**src/rtl/alu_issue_stage.sv**
```systemverilog
// Single-register issue stage feeding a combinational ALU: decode, NZCV flags, condition squash.
// Optional statistics counters are enabled with `define ISSUE_STATS_EN.
module alu_issue_stage #(
    parameter int DATA_W = 32,
    parameter int REG_AW = 5,
    parameter int CNT_W  = 16
) (
    input  logic              clk,
    input  logic              rst,
    input  logic [31:0]       Instr,
    input  logic              Instr_Valid,
    output logic              Instr_Ready,
    output logic [REG_AW-1:0] Rn_Addr,
    output logic [REG_AW-1:0] Rm_Addr,
    input  logic [DATA_W-1:0] Rn_Data,
    input  logic [DATA_W-1:0] Rm_Data,
    output logic [DATA_W-1:0] In1,
    output logic [DATA_W-1:0] In2,
    output logic [3:0]        Opcode,
    output logic [3:0]        Cond,
    output logic              S,
    output logic [2:0]        SR_Cont,
    output logic [4:0]        SR_Bit,
    output logic [15:0]       Immediate,
    output logic [REG_AW-1:0] Rd,
    output logic              Issue_Valid,
    input  logic              Alu_Ready,
    input  logic [3:0]        Flags_In,
    output logic [3:0]        Flags_Out,
    output logic              Squash
`ifdef ISSUE_STATS_EN
    ,
    output logic [CNT_W-1:0]  Issue_Count,
    output logic [CNT_W-1:0]  Squash_Count,
    output logic [CNT_W-1:0]  Stall_Count
`endif
);

    localparam logic [3:0] OP_MOV_IMM = 4'b0110;

    logic              stage_valid_q;
    logic [3:0]        cond_q, opcode_q, nzcv_q;
    logic              s_q;
    logic [REG_AW-1:0] rd_q;
    logic [DATA_W-1:0] in1_q, in2_q;
    logic [2:0]        sr_cont_q;
    logic [4:0]        sr_bit_q;
    logic [15:0]       imm_q;

    logic [DATA_W-1:0] in1_d, in2_d;
    logic [2:0]        sr_cont_d;
    logic [4:0]        sr_bit_d;
    logic [15:0]       imm_d;
    logic              is_mov;
    logic              pass, issue, squash, retire, accept;

    assign Rn_Addr = Instr[17:13];
    assign Rm_Addr = Instr[12:8];
    assign is_mov  = (Instr[27:24] == OP_MOV_IMM);

    always_comb begin
        in1_d     = Rn_Data;
        in2_d     = Rm_Data;
        sr_cont_d = Instr[7:5];
        sr_bit_d  = Instr[4:0];
        imm_d     = 16'd0;
        if (is_mov) begin
            in1_d     = '0;
            in2_d     = '0;
            sr_cont_d = 3'd0;
            sr_bit_d  = 5'd0;
            imm_d     = Instr[15:0];
        end
    end

    // nzcv_q = {N, Z, C, V}
    always_comb begin
        pass = 1'b0;
        case (cond_q)
            4'b0000: pass = nzcv_q[2];
            4'b0001: pass = !nzcv_q[2];
            4'b0010: pass = nzcv_q[1];
            4'b0011: pass = !nzcv_q[1];
            4'b0100: pass = nzcv_q[3];
            4'b0101: pass = !nzcv_q[3];
            4'b0110: pass = nzcv_q[0];
            4'b0111: pass = !nzcv_q[0];
            4'b1000: pass = nzcv_q[1] && !nzcv_q[2];
            4'b1001: pass = !nzcv_q[1] || nzcv_q[2];
            4'b1010: pass = (nzcv_q[3] == nzcv_q[0]);
            4'b1011: pass = (nzcv_q[3] != nzcv_q[0]);
            4'b1100: pass = !nzcv_q[2] && (nzcv_q[3] == nzcv_q[0]);
            4'b1101: pass = nzcv_q[2] || (nzcv_q[3] != nzcv_q[0]);
            4'b1110: pass = 1'b1;
            default: pass = 1'b0;
        endcase
    end

    assign issue  = stage_valid_q && pass;
    assign squash = stage_valid_q && !pass;
    assign retire = squash || (issue && Alu_Ready);
    assign accept = Instr_Valid && Instr_Ready;

    assign Instr_Ready = !stage_valid_q || retire;
    assign Issue_Valid = issue;
    assign Squash      = squash;
    assign Flags_Out   = nzcv_q;
    assign In1         = in1_q;
    assign In2         = in2_q;
    assign Opcode      = opcode_q;
    assign Cond        = cond_q;
    assign S           = s_q;
    assign SR_Cont     = sr_cont_q;
    assign SR_Bit      = sr_bit_q;
    assign Immediate   = imm_q;
    assign Rd          = rd_q;

    always_ff @(posedge clk) begin
        if (rst) begin
            stage_valid_q <= 1'b0;
            nzcv_q        <= 4'd0;
            cond_q        <= 4'd0;
            opcode_q      <= 4'd0;
            s_q           <= 1'b0;
            rd_q          <= '0;
            in1_q         <= '0;
            in2_q         <= '0;
            sr_cont_q     <= 3'd0;
            sr_bit_q      <= 5'd0;
            imm_q         <= 16'd0;
        end else begin
            // Squashed instructions never reach this write, so they cannot touch NZCV.
            if (issue && Alu_Ready && s_q) begin
                nzcv_q <= Flags_In;
            end
            if (accept) begin
                stage_valid_q <= 1'b1;
                cond_q        <= Instr[31:28];
                opcode_q      <= Instr[27:24];
                s_q           <= Instr[23];
                rd_q          <= Instr[22:18];
                in1_q         <= in1_d;
                in2_q         <= in2_d;
                sr_cont_q     <= sr_cont_d;
                sr_bit_q      <= sr_bit_d;
                imm_q         <= imm_d;
            end else if (retire) begin
                stage_valid_q <= 1'b0;
            end
        end
    end

`ifdef ISSUE_STATS_EN
    logic [CNT_W-1:0] issue_cnt_q, squash_cnt_q, stall_cnt_q;

    always_ff @(posedge clk) begin
        if (rst) begin
            issue_cnt_q  <= '0;
            squash_cnt_q <= '0;
            stall_cnt_q  <= '0;
        end else begin
            if (issue && Alu_Ready && (issue_cnt_q != '1)) begin
                issue_cnt_q <= issue_cnt_q + 1'b1;
            end
            if (squash && (squash_cnt_q != '1)) begin
                squash_cnt_q <= squash_cnt_q + 1'b1;
            end
            if (issue && !Alu_Ready && (stall_cnt_q != '1)) begin
                stall_cnt_q <= stall_cnt_q + 1'b1;
            end
        end
    end

    assign Issue_Count  = issue_cnt_q;
    assign Squash_Count = squash_cnt_q;
    assign Stall_Count  = stall_cnt_q;
`endif

endmodule

```
**config.mk**
```make
export PLATFORM = ihp-sg13g2
export DESIGN_NAME = alu_issue_stage
export DESIGN_NICKNAME = d
export VERILOG_FILES = /design/src/rtl/alu_issue_stage.sv
export SDC_FILE = /design/constraint.sdc
export NUM_CORES = 1
export LEC_CHECK = 0
export BUFFER_PORTS_ARGS = -buffer_cell sg13g2_buf_2
export CORE_UTILIZATION = 30
export DETAILED_ROUTE_END_ITERATION = 16
export HOLD_SLACK_MARGIN = 0.1
export MAX_ROUTING_LAYER = Metal4
export PLACE_DENSITY = 0.55
export SYNTH_ARGS = -nofsm -noshare
export SYNTH_HDL_FRONTEND = slang
export SYNTH_SLANG_ARGS = --single-unit
```
**constraint.sdc**
```tcl
create_clock -name clk -period 3.67 [get_ports clk]
set_input_delay 0.5505 -clock clk [delete_from_list [all_inputs] [get_ports clk]]
set_output_delay 0.5505 -clock clk [all_outputs]
set_load 0.02 [all_outputs]
```
==> results of run 1 <==
-- layout by cell type (no fill, tap or decap), types with 2 or more instances in the layout --
master	count
nor2_1	22
o21ai_1	5
a21oi_1	9
nand4_1	3
nand2_1	2
and2_1	75
buf_1	47
mux2_1	78
nor2b_1	119
mux2_2	24
xnor2_1	2
inv_1	7
nand3b_1	2
tiehi	107
buf_16	16
nand3_1	5
dfrbpq_1	107
buf_2	218
nand2b_1	9
-- metal layers --
layer   up-vias  GRT usage (%)  share of wire, %
Metal1     2359              -                 -
Metal2     1802           14.1                52
Metal3        9           10.5                48
Metal4        0              0              0.42
Metal5        -              -                 0
-- power by group through the flow --
stage / clock (mW) / sequential, mW / combinational [mW]
floorplan: 0 / 1.71 / 0.195
global placement: 0 / 1.69 / 0.315
detailed placement: 0 / 1.69 / 0.315
CTS: 1.03 / 1.67 / 0.316
global route: 1.07 / 1.68 / 0.339
finish: 1.00 / 1.67 / 0.312
-- synth_stat cells, types with 2 or more instances --
cell type,count,area [um2]
nor2b_1,119,1080
dfrbpq_1,107,5240
mux2_1,78,1420
and2_1,75,680
buf_1,36,261
mux2_2,24,479
nor2_1,22,160
a21oi_1,9,81.6
buf_16,9,408
nand2b_1,9,81.6
buf_8,6,142
nand3_1,5,45.4
o21ai_1,5,45.4
nand4_1,3,32.7
inv_1,2,10.9
nand2_1,2,14.5
nand3b_1,2,25.4
xnor2_1,2,29.0
-- critical path, delay by kind of cell, from the launching register on --
family          cells  cell delay, ns
compound gates      1            0.18
xor+xnor            1            0.10
buf+inv             3            0.68
flops               1            0.28
mux                 2            0.50
simple gates        2            0.30
-- sequential cells by signal (all words and copies together), names as in the netlist --
signal and count:
Cond 4, Flags_Out 4, Immediate 16, In1 32, In2 32, Opcode 4, Rd 5, S 1
SR_Bit 5, SR_Cont 3, stage_valid_q 1
-- per-stage QoR --
stage | worst slack (ns) | instances | hold WS [ns] | instance area [um2]
floorplan | 2.10 | 632 | 0.359 | 11200
global placement | 1.54 | 846 | 0.331 | 12700
detailed placement | 1.50 | 846 | 0.339 | 12700
CTS | 1.46 | 868 | 0.348 | 13400
global route | 1.34 | 868 | 0.364 | 13400
finish | 1.51 | 868 | 0.342 | 13400
-- worst min-delay path by stage --
stage / endpoint / slack, ns / from / cells past startpoint
6_report: Flags_Out[1] / 0.34 / Flags_Out[1] / 2
5_1_grt: Flags_Out[3] / 0.36 / Flags_Out[3] / 2
4_1_cts: Flags_Out[1] / 0.35 / Flags_Out[1] / 2
3_5_place_dp: Flags_Out[1] / 0.34 / Flags_Out[1] / 2
3_3_place_gp: Flags_Out[3] / 0.33 / Flags_Out[3] / 2
2_1_floorplan: Flags_Out[1] / 0.36 / Flags_Out[1] / 2
-- layout make-up --
| class | count | area (um2) |
|---|---|---|
| repair buffers | 265 | 2320 |
| clock buffers | 17 | 749 |
| tie cells | 107 | 777 |
| fillers | 2135 | 20300 |
| clock inverters | 5 | 27.2 |
| multi-input cells | 365 | 4320 |
| flip-flops and latches | 107 | 5240 |
| inverters | 2 | 10.9 |
-- logic make-up after synthesis --
group           share of synthesized area [%]
buf+inv                                  7.91
mux                                      18.6
simple gates                             21.0
compound gates                           1.59
other cells                            0.0698
xor+xnor                                0.419
flops                                    50.4
==> results.yml, run 1 <==
run:
  drv_cap: 0
floorplan:
  die_w_um: 221
  die_h_um: 221
  fp-row-count: 48
  start_util_pct: 30.8
  die_area_um2: 48900
  io_pins: 223
  n_tap_cell: 0
  core_um2: 33700
cts:
  cts_resized: 0
  clockBufferDepth: 2
  cts_buffers: 17
  hold_buffers: 0
  insertion_delay_ns: 0.30
  postCtsSetupBuffers: 0
  htree_levels: 4
  clock-root-buffer: "buf_8"
  cts_tree: "built"
  cts_sinks: 107
  clk_pin_slew_worst_paths_ns: 0.03
grt:
  grt_max_degree: 17
  antenna_found_initial: 0
  grt_usage_pct: 8.36
  grt_overflow: 0
  grt_pass1_vias: 4677
  grt_pass1_wl_um: 32800
route:
  drcViolationCount: 0
  first_iter_violations: 93
  route.metal3.wl_um: 10700
  wl_metal4_um: 94
  wl_per_cell_um: 25.9
  drt-metal2-wl_um: 11700
  vias: 4170
  drtPass1Iterations: 4
  routed_via_density: 4.80
  drtAntennaViolNets: 0
  wl_um: 22500
synth:
  yosysUniqueCellTypes: 29
  ys.flop_type: "dfrbpq_1"
  synthesis.area_um2: 10400
  avgSynthCellArea_um2: 19.8
  ys_seq_area_share_pct: 50.4
  synth_warnings: 1
  synth-seq-cells: 107
  netlist_instances: 526
pwr:
  switching_share_pct: 17.1
  p_sw_mw: 0.512
  power_density_nw_per_um2: 222
  leakage_nw: 1340
  peakVddDrop_mv: 2.02
  combPwrFrac_pct: 10.4
  seqPwrFrac_pct: 56.0
  internal_power_mw: 2.47
  finalPower_mw: 2.99
  pwr-share-clk_pct: 33.5
status:
  violations: "max-fanout violations"
  status: "finished with violations"
worst_hold_path:
  min_path_type: "reg2reg"
timing:
  finalHoldViolCount: 0
  setup-tns-final_ns: 0
  drv_slew: 0
  drv_fanout: 1
  rsz0062_at_grt: "false"
  period_share_pct: 58.8
  finalSetupViolCount: 0
  max_freq_ghz: 0.464
  skew_ns: 0.00556
  slew_headroom_pct: 88.8
  period_needed_ns: 2.16
  worst_slew_pin_slew_ns: 0.280
worst_setup_path:
  path_class: "reg2reg"
  r2r-start: "Cond[1]"
  arrival_ns: 2.33
  slowest_delay_ns: 0.28
  worst-path-max-fanout: 8
  cp-startpoint: "Cond[1]"
  startpoint_type: "flop"
  endpoint_kind: "flop"
  rrSetupSlack_ns: 1.51
  crit_path_frequent_cell: "buf_1"
  cp-endpoint: "Immediate[5]"
  r2r_cells: 9
  crit_slowest_cell: "dfrbpq_1"
  r2r_end: "Immediate[5]"
  crit_chain: "mux4_1, xnor2_1, o21ai_1, and2_1, or3_2, buf_1, buf_1, buf_1, mux2_2"
  crit_required_ns: 3.85
cells_and_area:
  fin_nets: 969
  insertedDiodeCount: 0
  area_delta_synth_final_pct: 29.4
  drive_gt1_share_pct: 30.1
  utilization_pct: 39.9
placement:
  place_congestion: 0.702
  numPortBuffers: 218
  dp_hpwl_um: 18400
No activity file was read; power rests on OpenSTA's default activity.
==> run 2, diff against run 1 <==
clock period = 2.16 ns   (was 3.67 ns; I/O delays follow)
==> results.yml, run 2 (synthesis gave the netlist of run 1 again) <==
floorplan:
  fp-row-count: 48
  io_pins: 223
  n_tap_cell: 0
  die_h_um: 221
  start_util_pct: 30.8
  die_area_um2: 48900
  core_um2: 33700
  die_w_um: 221
timing:
  drv_slew: 0
  max_freq_ghz: 0.577
  rsz0062_at_grt: "false"
  period_needed_ns: 1.73
  worst_slew_pin_slew_ns: 0.323
  period_share_pct: 80.2
  setup-tns-final_ns: 0
  finalHoldViolCount: 0
  skew_ns: 0.00530
  drv_fanout: 1
  slew_headroom_pct: 87.1
  finalSetupViolCount: 0
cts:
  insertion_delay_ns: 0.30
  clockBufferDepth: 2
  htree_levels: 4
  clock-root-buffer: "buf_8"
  cts_tree: "built"
  cts_buffers: 17
  postCtsSetupBuffers: 0
  hold_buffers: 0
  clk_pin_slew_worst_paths_ns: 0.03
  cts_sinks: 107
  cts_resized: 0
grt:
  grtUsagemetal4_pct: 0
  grt_max_degree: 17
  antenna_found_initial: 0
  grt_overflow: 0
  metal2_usage_pct: 14.8
  grt_pass1_wl_um: 34600
  grt_busiest_layer: "Metal2"
  grt_usage_pct: 8.74
  grt_pass1_vias: 4894
  metal3_usage_pct: 10.9
pwr:
  power_density_nw_per_um2: 375
  leakage_nw: 1330
  peakVddDrop_mv: 4.81
worst_setup_path:
  worst-path-max-fanout: 8
  path_class: "reg2out"
  crit_required_ns: 1.84
  rrSetupSlack_ns: 0.43
  startpoint_type: "flop"
  arrival_ns: 1.41
  endpoint_kind: "primary output"
cells_and_area:
  mostFrequentLayoutCells: "225 x buf_2, 119 x nor2b_1, 107 x dfrbpq_1, 107 x tiehi, 78 x mux2_1"
  finalNonFillerCells: 877
  fin_nets: 978
  final_common_cell: "buf_2"
  insertedDiodeCount: 0
  area_delta_synth_final_pct: 30.8
  drive_gt1_share_pct: 31.0
  utilization_pct: 40.3
  fillers: 2138
placement:
  placed_cells: 855
  numPortBuffers: 218
  place_congestion: 0.692
  dp_hpwl_um: 19100
route:
  wl_per_cell_um: 26.4
  drtPass1Iterations: 4
  routed_via_density: 4.80
  vias: 4212
  drcViolationCount: 0
  drtAntennaViolNets: 0
  first_iter_violations: 113
  wl_um: 23100
run:
  drv_cap: 0
worst_hold_path:
  min_path_type: "in2reg"
status:
  status: "finished with violations"
  violations: "max-fanout violations"
## run 2: changes by cell type in the layout (fill, tap and decap cells not counted)
cell   previous run  this run
buf_2           218       225
buf_8             1         5
buf_1            47        45
## run 2: metal layers
| layer | routed length (um) | vias up | part of all wire (%) |
|---|---|---|---|
| Metal1 | - | 2374 | - |
| Metal2 | 12200 | 1824 | 53 |
| Metal5 | 0 | - | 0 |
| Metal3 | 10900 | 14 | 47 |
| Metal4 | 40 | 0 | 0.17 |
## run 2: path summary, 6_finish.rpt
check            endpoint  cells after the start         start
max reg2reg         Rd[2]                      8       Cond[1]
min          Flags_Out[0]                      3   Flags_In[0]
max           Instr_Ready                      6       Cond[1]
min reg2reg  Flags_Out[2]                      2  Flags_Out[2]
## run 2: area by class of cell
type	instances	area [um2]	share of cell area [%]
Multi-Input combinational cell	365	4320	31.8
Inverter	2	10.9	0.0801
Clock buffer	17	749	5.51
Sequential cell	107	5240	38.6
Timing Repair Buffer	274	2460	18.1
Tie cell	107	777	5.71
Clock inverter	5	27.2	0.200
## run 2: where the power goes
part | internal, mW | switching [mW]
clock network | 1.12 | 0.592
registers | 2.81 | 0.0386
logic | 0.291 | 0.252
## run 2: critical path, cell delays in order, from the launching register on
cell	delay (ns)
dfrbpq_1	0.27
mux4_1	0.27
xnor2_1	0.09
o21ai_1	0.17
and2_1	0.14
nor2_1	0.06
buf_2	0.11
## run 2: stage by stage
| step | hold WS (ns) | worst slack, ns | cell area, um2 | total power, mW |
|---|---|---|---|---|
| CTS | 0.186 | 0.397 | 13600 | 5.15 |
| global placement | 0.344 | 0.433 | 12800 | 3.42 |
| global route | 0.184 | 0.258 | 13600 | 5.28 |
| detailed placement | 0.341 | 0.412 | 12800 | 3.42 |
| floorplan | 0.359 | 0.620 | 11200 | 3.24 |
| finish | 0.204 | 0.427 | 13600 | 5.10 |
==> run 3, diff against run 2 <==
ABC_AREA = 1   (was unset)
clock period = 1.8 ns   (was 2.16 ns; I/O delays follow)
==> results.yml, run 3 <==
status:
  status: "finished with violations"
  violations: "max-fanout violations"
timing:
  finalHoldViolCount: 0
  skew_ns: 0.00394
  period_share_pct: 93.9
  rsz0062_at_grt: "true"
  slew_headroom_pct: 90.0
  max_freq_ghz: 0.592
  drv_slew: 0
  drv_fanout: 1
  worst_slew_pin_slew_ns: 0.251
  finalSetupViolCount: 0
  period_needed_ns: 1.69
floorplan:
  fp-row-count: 49
  die_w_um: 225
  n_tap_cell: 0
  start_util_pct: 30.9
  die_area_um2: 50500
  die_h_um: 225
  core_um2: 35000
  io_pins: 223
synth:
  avgSynthCellArea_um2: 14.1
  netlist_instances: 764
  ys.flop_type: "dfrbpq_1"
  ys_seq_area_share_pct: 48.5
  yosysUniqueCellTypes: 22
  yosysMostFrequentCell: "nand2_1"
  ys_top_cells_by_count: "216 x nand2_1, 123 x nor2_1, 111 x nand3_1, 107 x dfrbpq_1, 60 x nor2_2"
  synth-seq-cells: 107
  yosysTopAreaCellShare_pct: 48.5
  synth_warnings: 1
  synth_top_cells_by_area: "dfrbpq_1 49%, nand2_1 15%, nand3_1 9.3%, nor2_1 8.3%, nor2_2 6.0%"
  synthesis.area_um2: 10800
  synth_top_cell_by_area: "dfrbpq_1"
route:
  vias: 5373
  drtAntennaViolNets: 0
  drcViolationCount: 0
  wl_um: 26600
  wl_per_cell_um: 23.5
  routed_via_density: 4.73
  drtPass1Iterations: 4
  first_iter_violations: 167
worst_setup_path:
  crit_required_ns: 1.53
  slowest_delay_ns: 0.22
  cp_top_family: "buffers and inverters"
  r2r_cells: 14
  worst-path-max-fanout: 7
  path_class: "reg2out"
  r2r-start: "Cond[0]"
  crit_chain: "inv_1, nand3_1, nand3_1, a21oi_1, nand2_2, nand2_2, nand3_1, buf_8, buf_4, buf_2"
  crit_slowest_cell: "dfrbpq_2"
  endpoint_kind: "primary output"
  r2r_end: "Immediate[12]"
  crit_path_frequent_cell: "nand3_1"
  arrival_ns: 1.42
  rrSetupSlack_ns: 0.19
  startpoint_type: "flop"
  crit_buf_inv: 4
pwr:
  finalPower_mw: 6.31
  peakVddDrop_mv: 6.97
  leakage_nw: 1350
  power_density_nw_per_um2: 442
worst_hold_path:
  min_path_cells: 2
  min_path_type: "in2reg"
  min_to: "stage_valid_q"
  hold_start: "rst"
cts:
  cts_sinks: 107
  cts_buffers: 17
  clk_pin_slew_worst_paths_ns: 0.03
  clockBufferDepth: 2
  htree_levels: 4
  insertion_delay_ns: 0.30
  clock-root-buffer: "buf_8"
  cts_tree: "built"
cells_and_area:
  multiInputGateArea_um2: 4480
  final_common_cell: "buf_2"
  drive_gt1_share_pct: 30.0
  fin_nets: 1236
  insertedDiodeCount: 0
  area_delta_synth_final_pct: 32.1
  mostFrequentLayoutCells: "235 x buf_2, 216 x nand2_1, 123 x nor2_1"
  final_cell_area_um2: 14300
  fillers: 2341
  register_area_um2: 5260
  utilization_pct: 40.7
run:
  drv_cap: 0
placement:
  dp_hpwl_um: 21500
  place_congestion: 0.698
  numPortBuffers: 218
  placed_area_um2: 13400
grt:
  antenna_found_initial: 0
  grt_pass1_vias: 5976
  grt_pass1_wl_um: 40700
  grt_max_degree: 17
  grt_usage_pct: 9.82
  grt_overflow: 0
## run 3: cell count changes in the layout (fill, tap and decap cells not counted), sizes merged, moves of 3 or more
cell | previous run | this run
a21oi | 10 | 4
and2 | 75 | 0
buf | 291 | 326
inv | 7 | 49
mux2 | 102 | 0
nand2 | 2 | 227
nand2b | 9 | 0
nand3 | 5 | 111
nand4 | 3 | 0
nor2 | 22 | 183
nor2b | 119 | 15
nor3 | 0 | 4
o21ai | 5 | 0
## run 3: layer usage
layer   vias to the layer above  GRT usage, %  routed length [um]  share of wire (%)
Metal4                        0             0                  99               0.37
Metal5                        -             -                   0                  0
Metal1                     3058             -                   -                  -
Metal2                     2298          16.2               13500                 51
Metal3                       17          12.5               13000                 49
## run 3: how the worst max path moves through the flow
stage / from / end / slack (ns) / cells past startpoint
6_report: Cond[0] / Instr_Ready / 0.11 / 10
5_1_grt: Cond[1] / Instr_Ready / -0.03 / 12
4_1_cts: Cond[1] / Instr_Ready / 0.001 / 13
3_5_place_dp: Cond[1] / In2[11] / 0.18 / 16
3_3_place_gp: Cond[1] / In2[7] / 0.20 / 16
2_1_floorplan: Flags_Out[3] / Immediate[14] / 0.38 / 16
## run 3: worst reg2reg max path, stage by stage, from the launching register on
cell and delay [ns]:
dfrbpq_2 0.22, inv_1 0.09, nand3_1 0.06, nand3_1 0.09
a21oi_1 0.10, nand2_2 0.07, nand2_2 0.04, nand3_1 0.14
buf_8 0.12, buf_2 0.10, buf_1 0.15, buf_1 0.15
nand3_1 0.06, nand2_1 0.05, nor2_1 0.05
## run 3: cells by family (layout without fill, tap and decap cells)
logic type	Yosys count	after routing	synth area share, %
AO/OA/AOI/OAI	4	4	0.386
XOR/XNOR	1	1	0.134
buffers and inverters	110	375	9.97
flip-flops	107	107	48.5
other	1	107	0.0672
AND/OR/NAND/NOR	541	541	40.9
## run 3: area by class of cell
class	instances	share of cell area, %
multi-input combinational	546	31.4
inverter	44	1.83
sequential	107	36.8
clock buffer	17	5.25
timing repair buffer	309	19.1
tie	107	5.44
clock inverter	5	0.191
## run 3: repair_timing
item / in CTS / in global routing
hold buffers: 0 / 0
setup endpoints to repair: 1 / 9
resized for setup: 2 / 10
setup buffers: 0 / 2
## run 3: metrics by stage
step	hold slack, ns	cells	setup slack (ns)	TNS (ns)
final	0.128	1135	0.110	0
after global routing	0.118	1135	-0.0345	-0.0345
after CTS	0.106	1133	0.00108	0
after detailed placement	0.298	1111	0.177	0
after global placement	0.297	1111	0.199	0
after floorplan	0.344	870	0.376	0
## run 3: power by group
group          internal, mW  switching (mW)
sequential             3.41          0.0680
clock                  1.34           0.725
combinational         0.315           0.453
total                  5.07            1.25
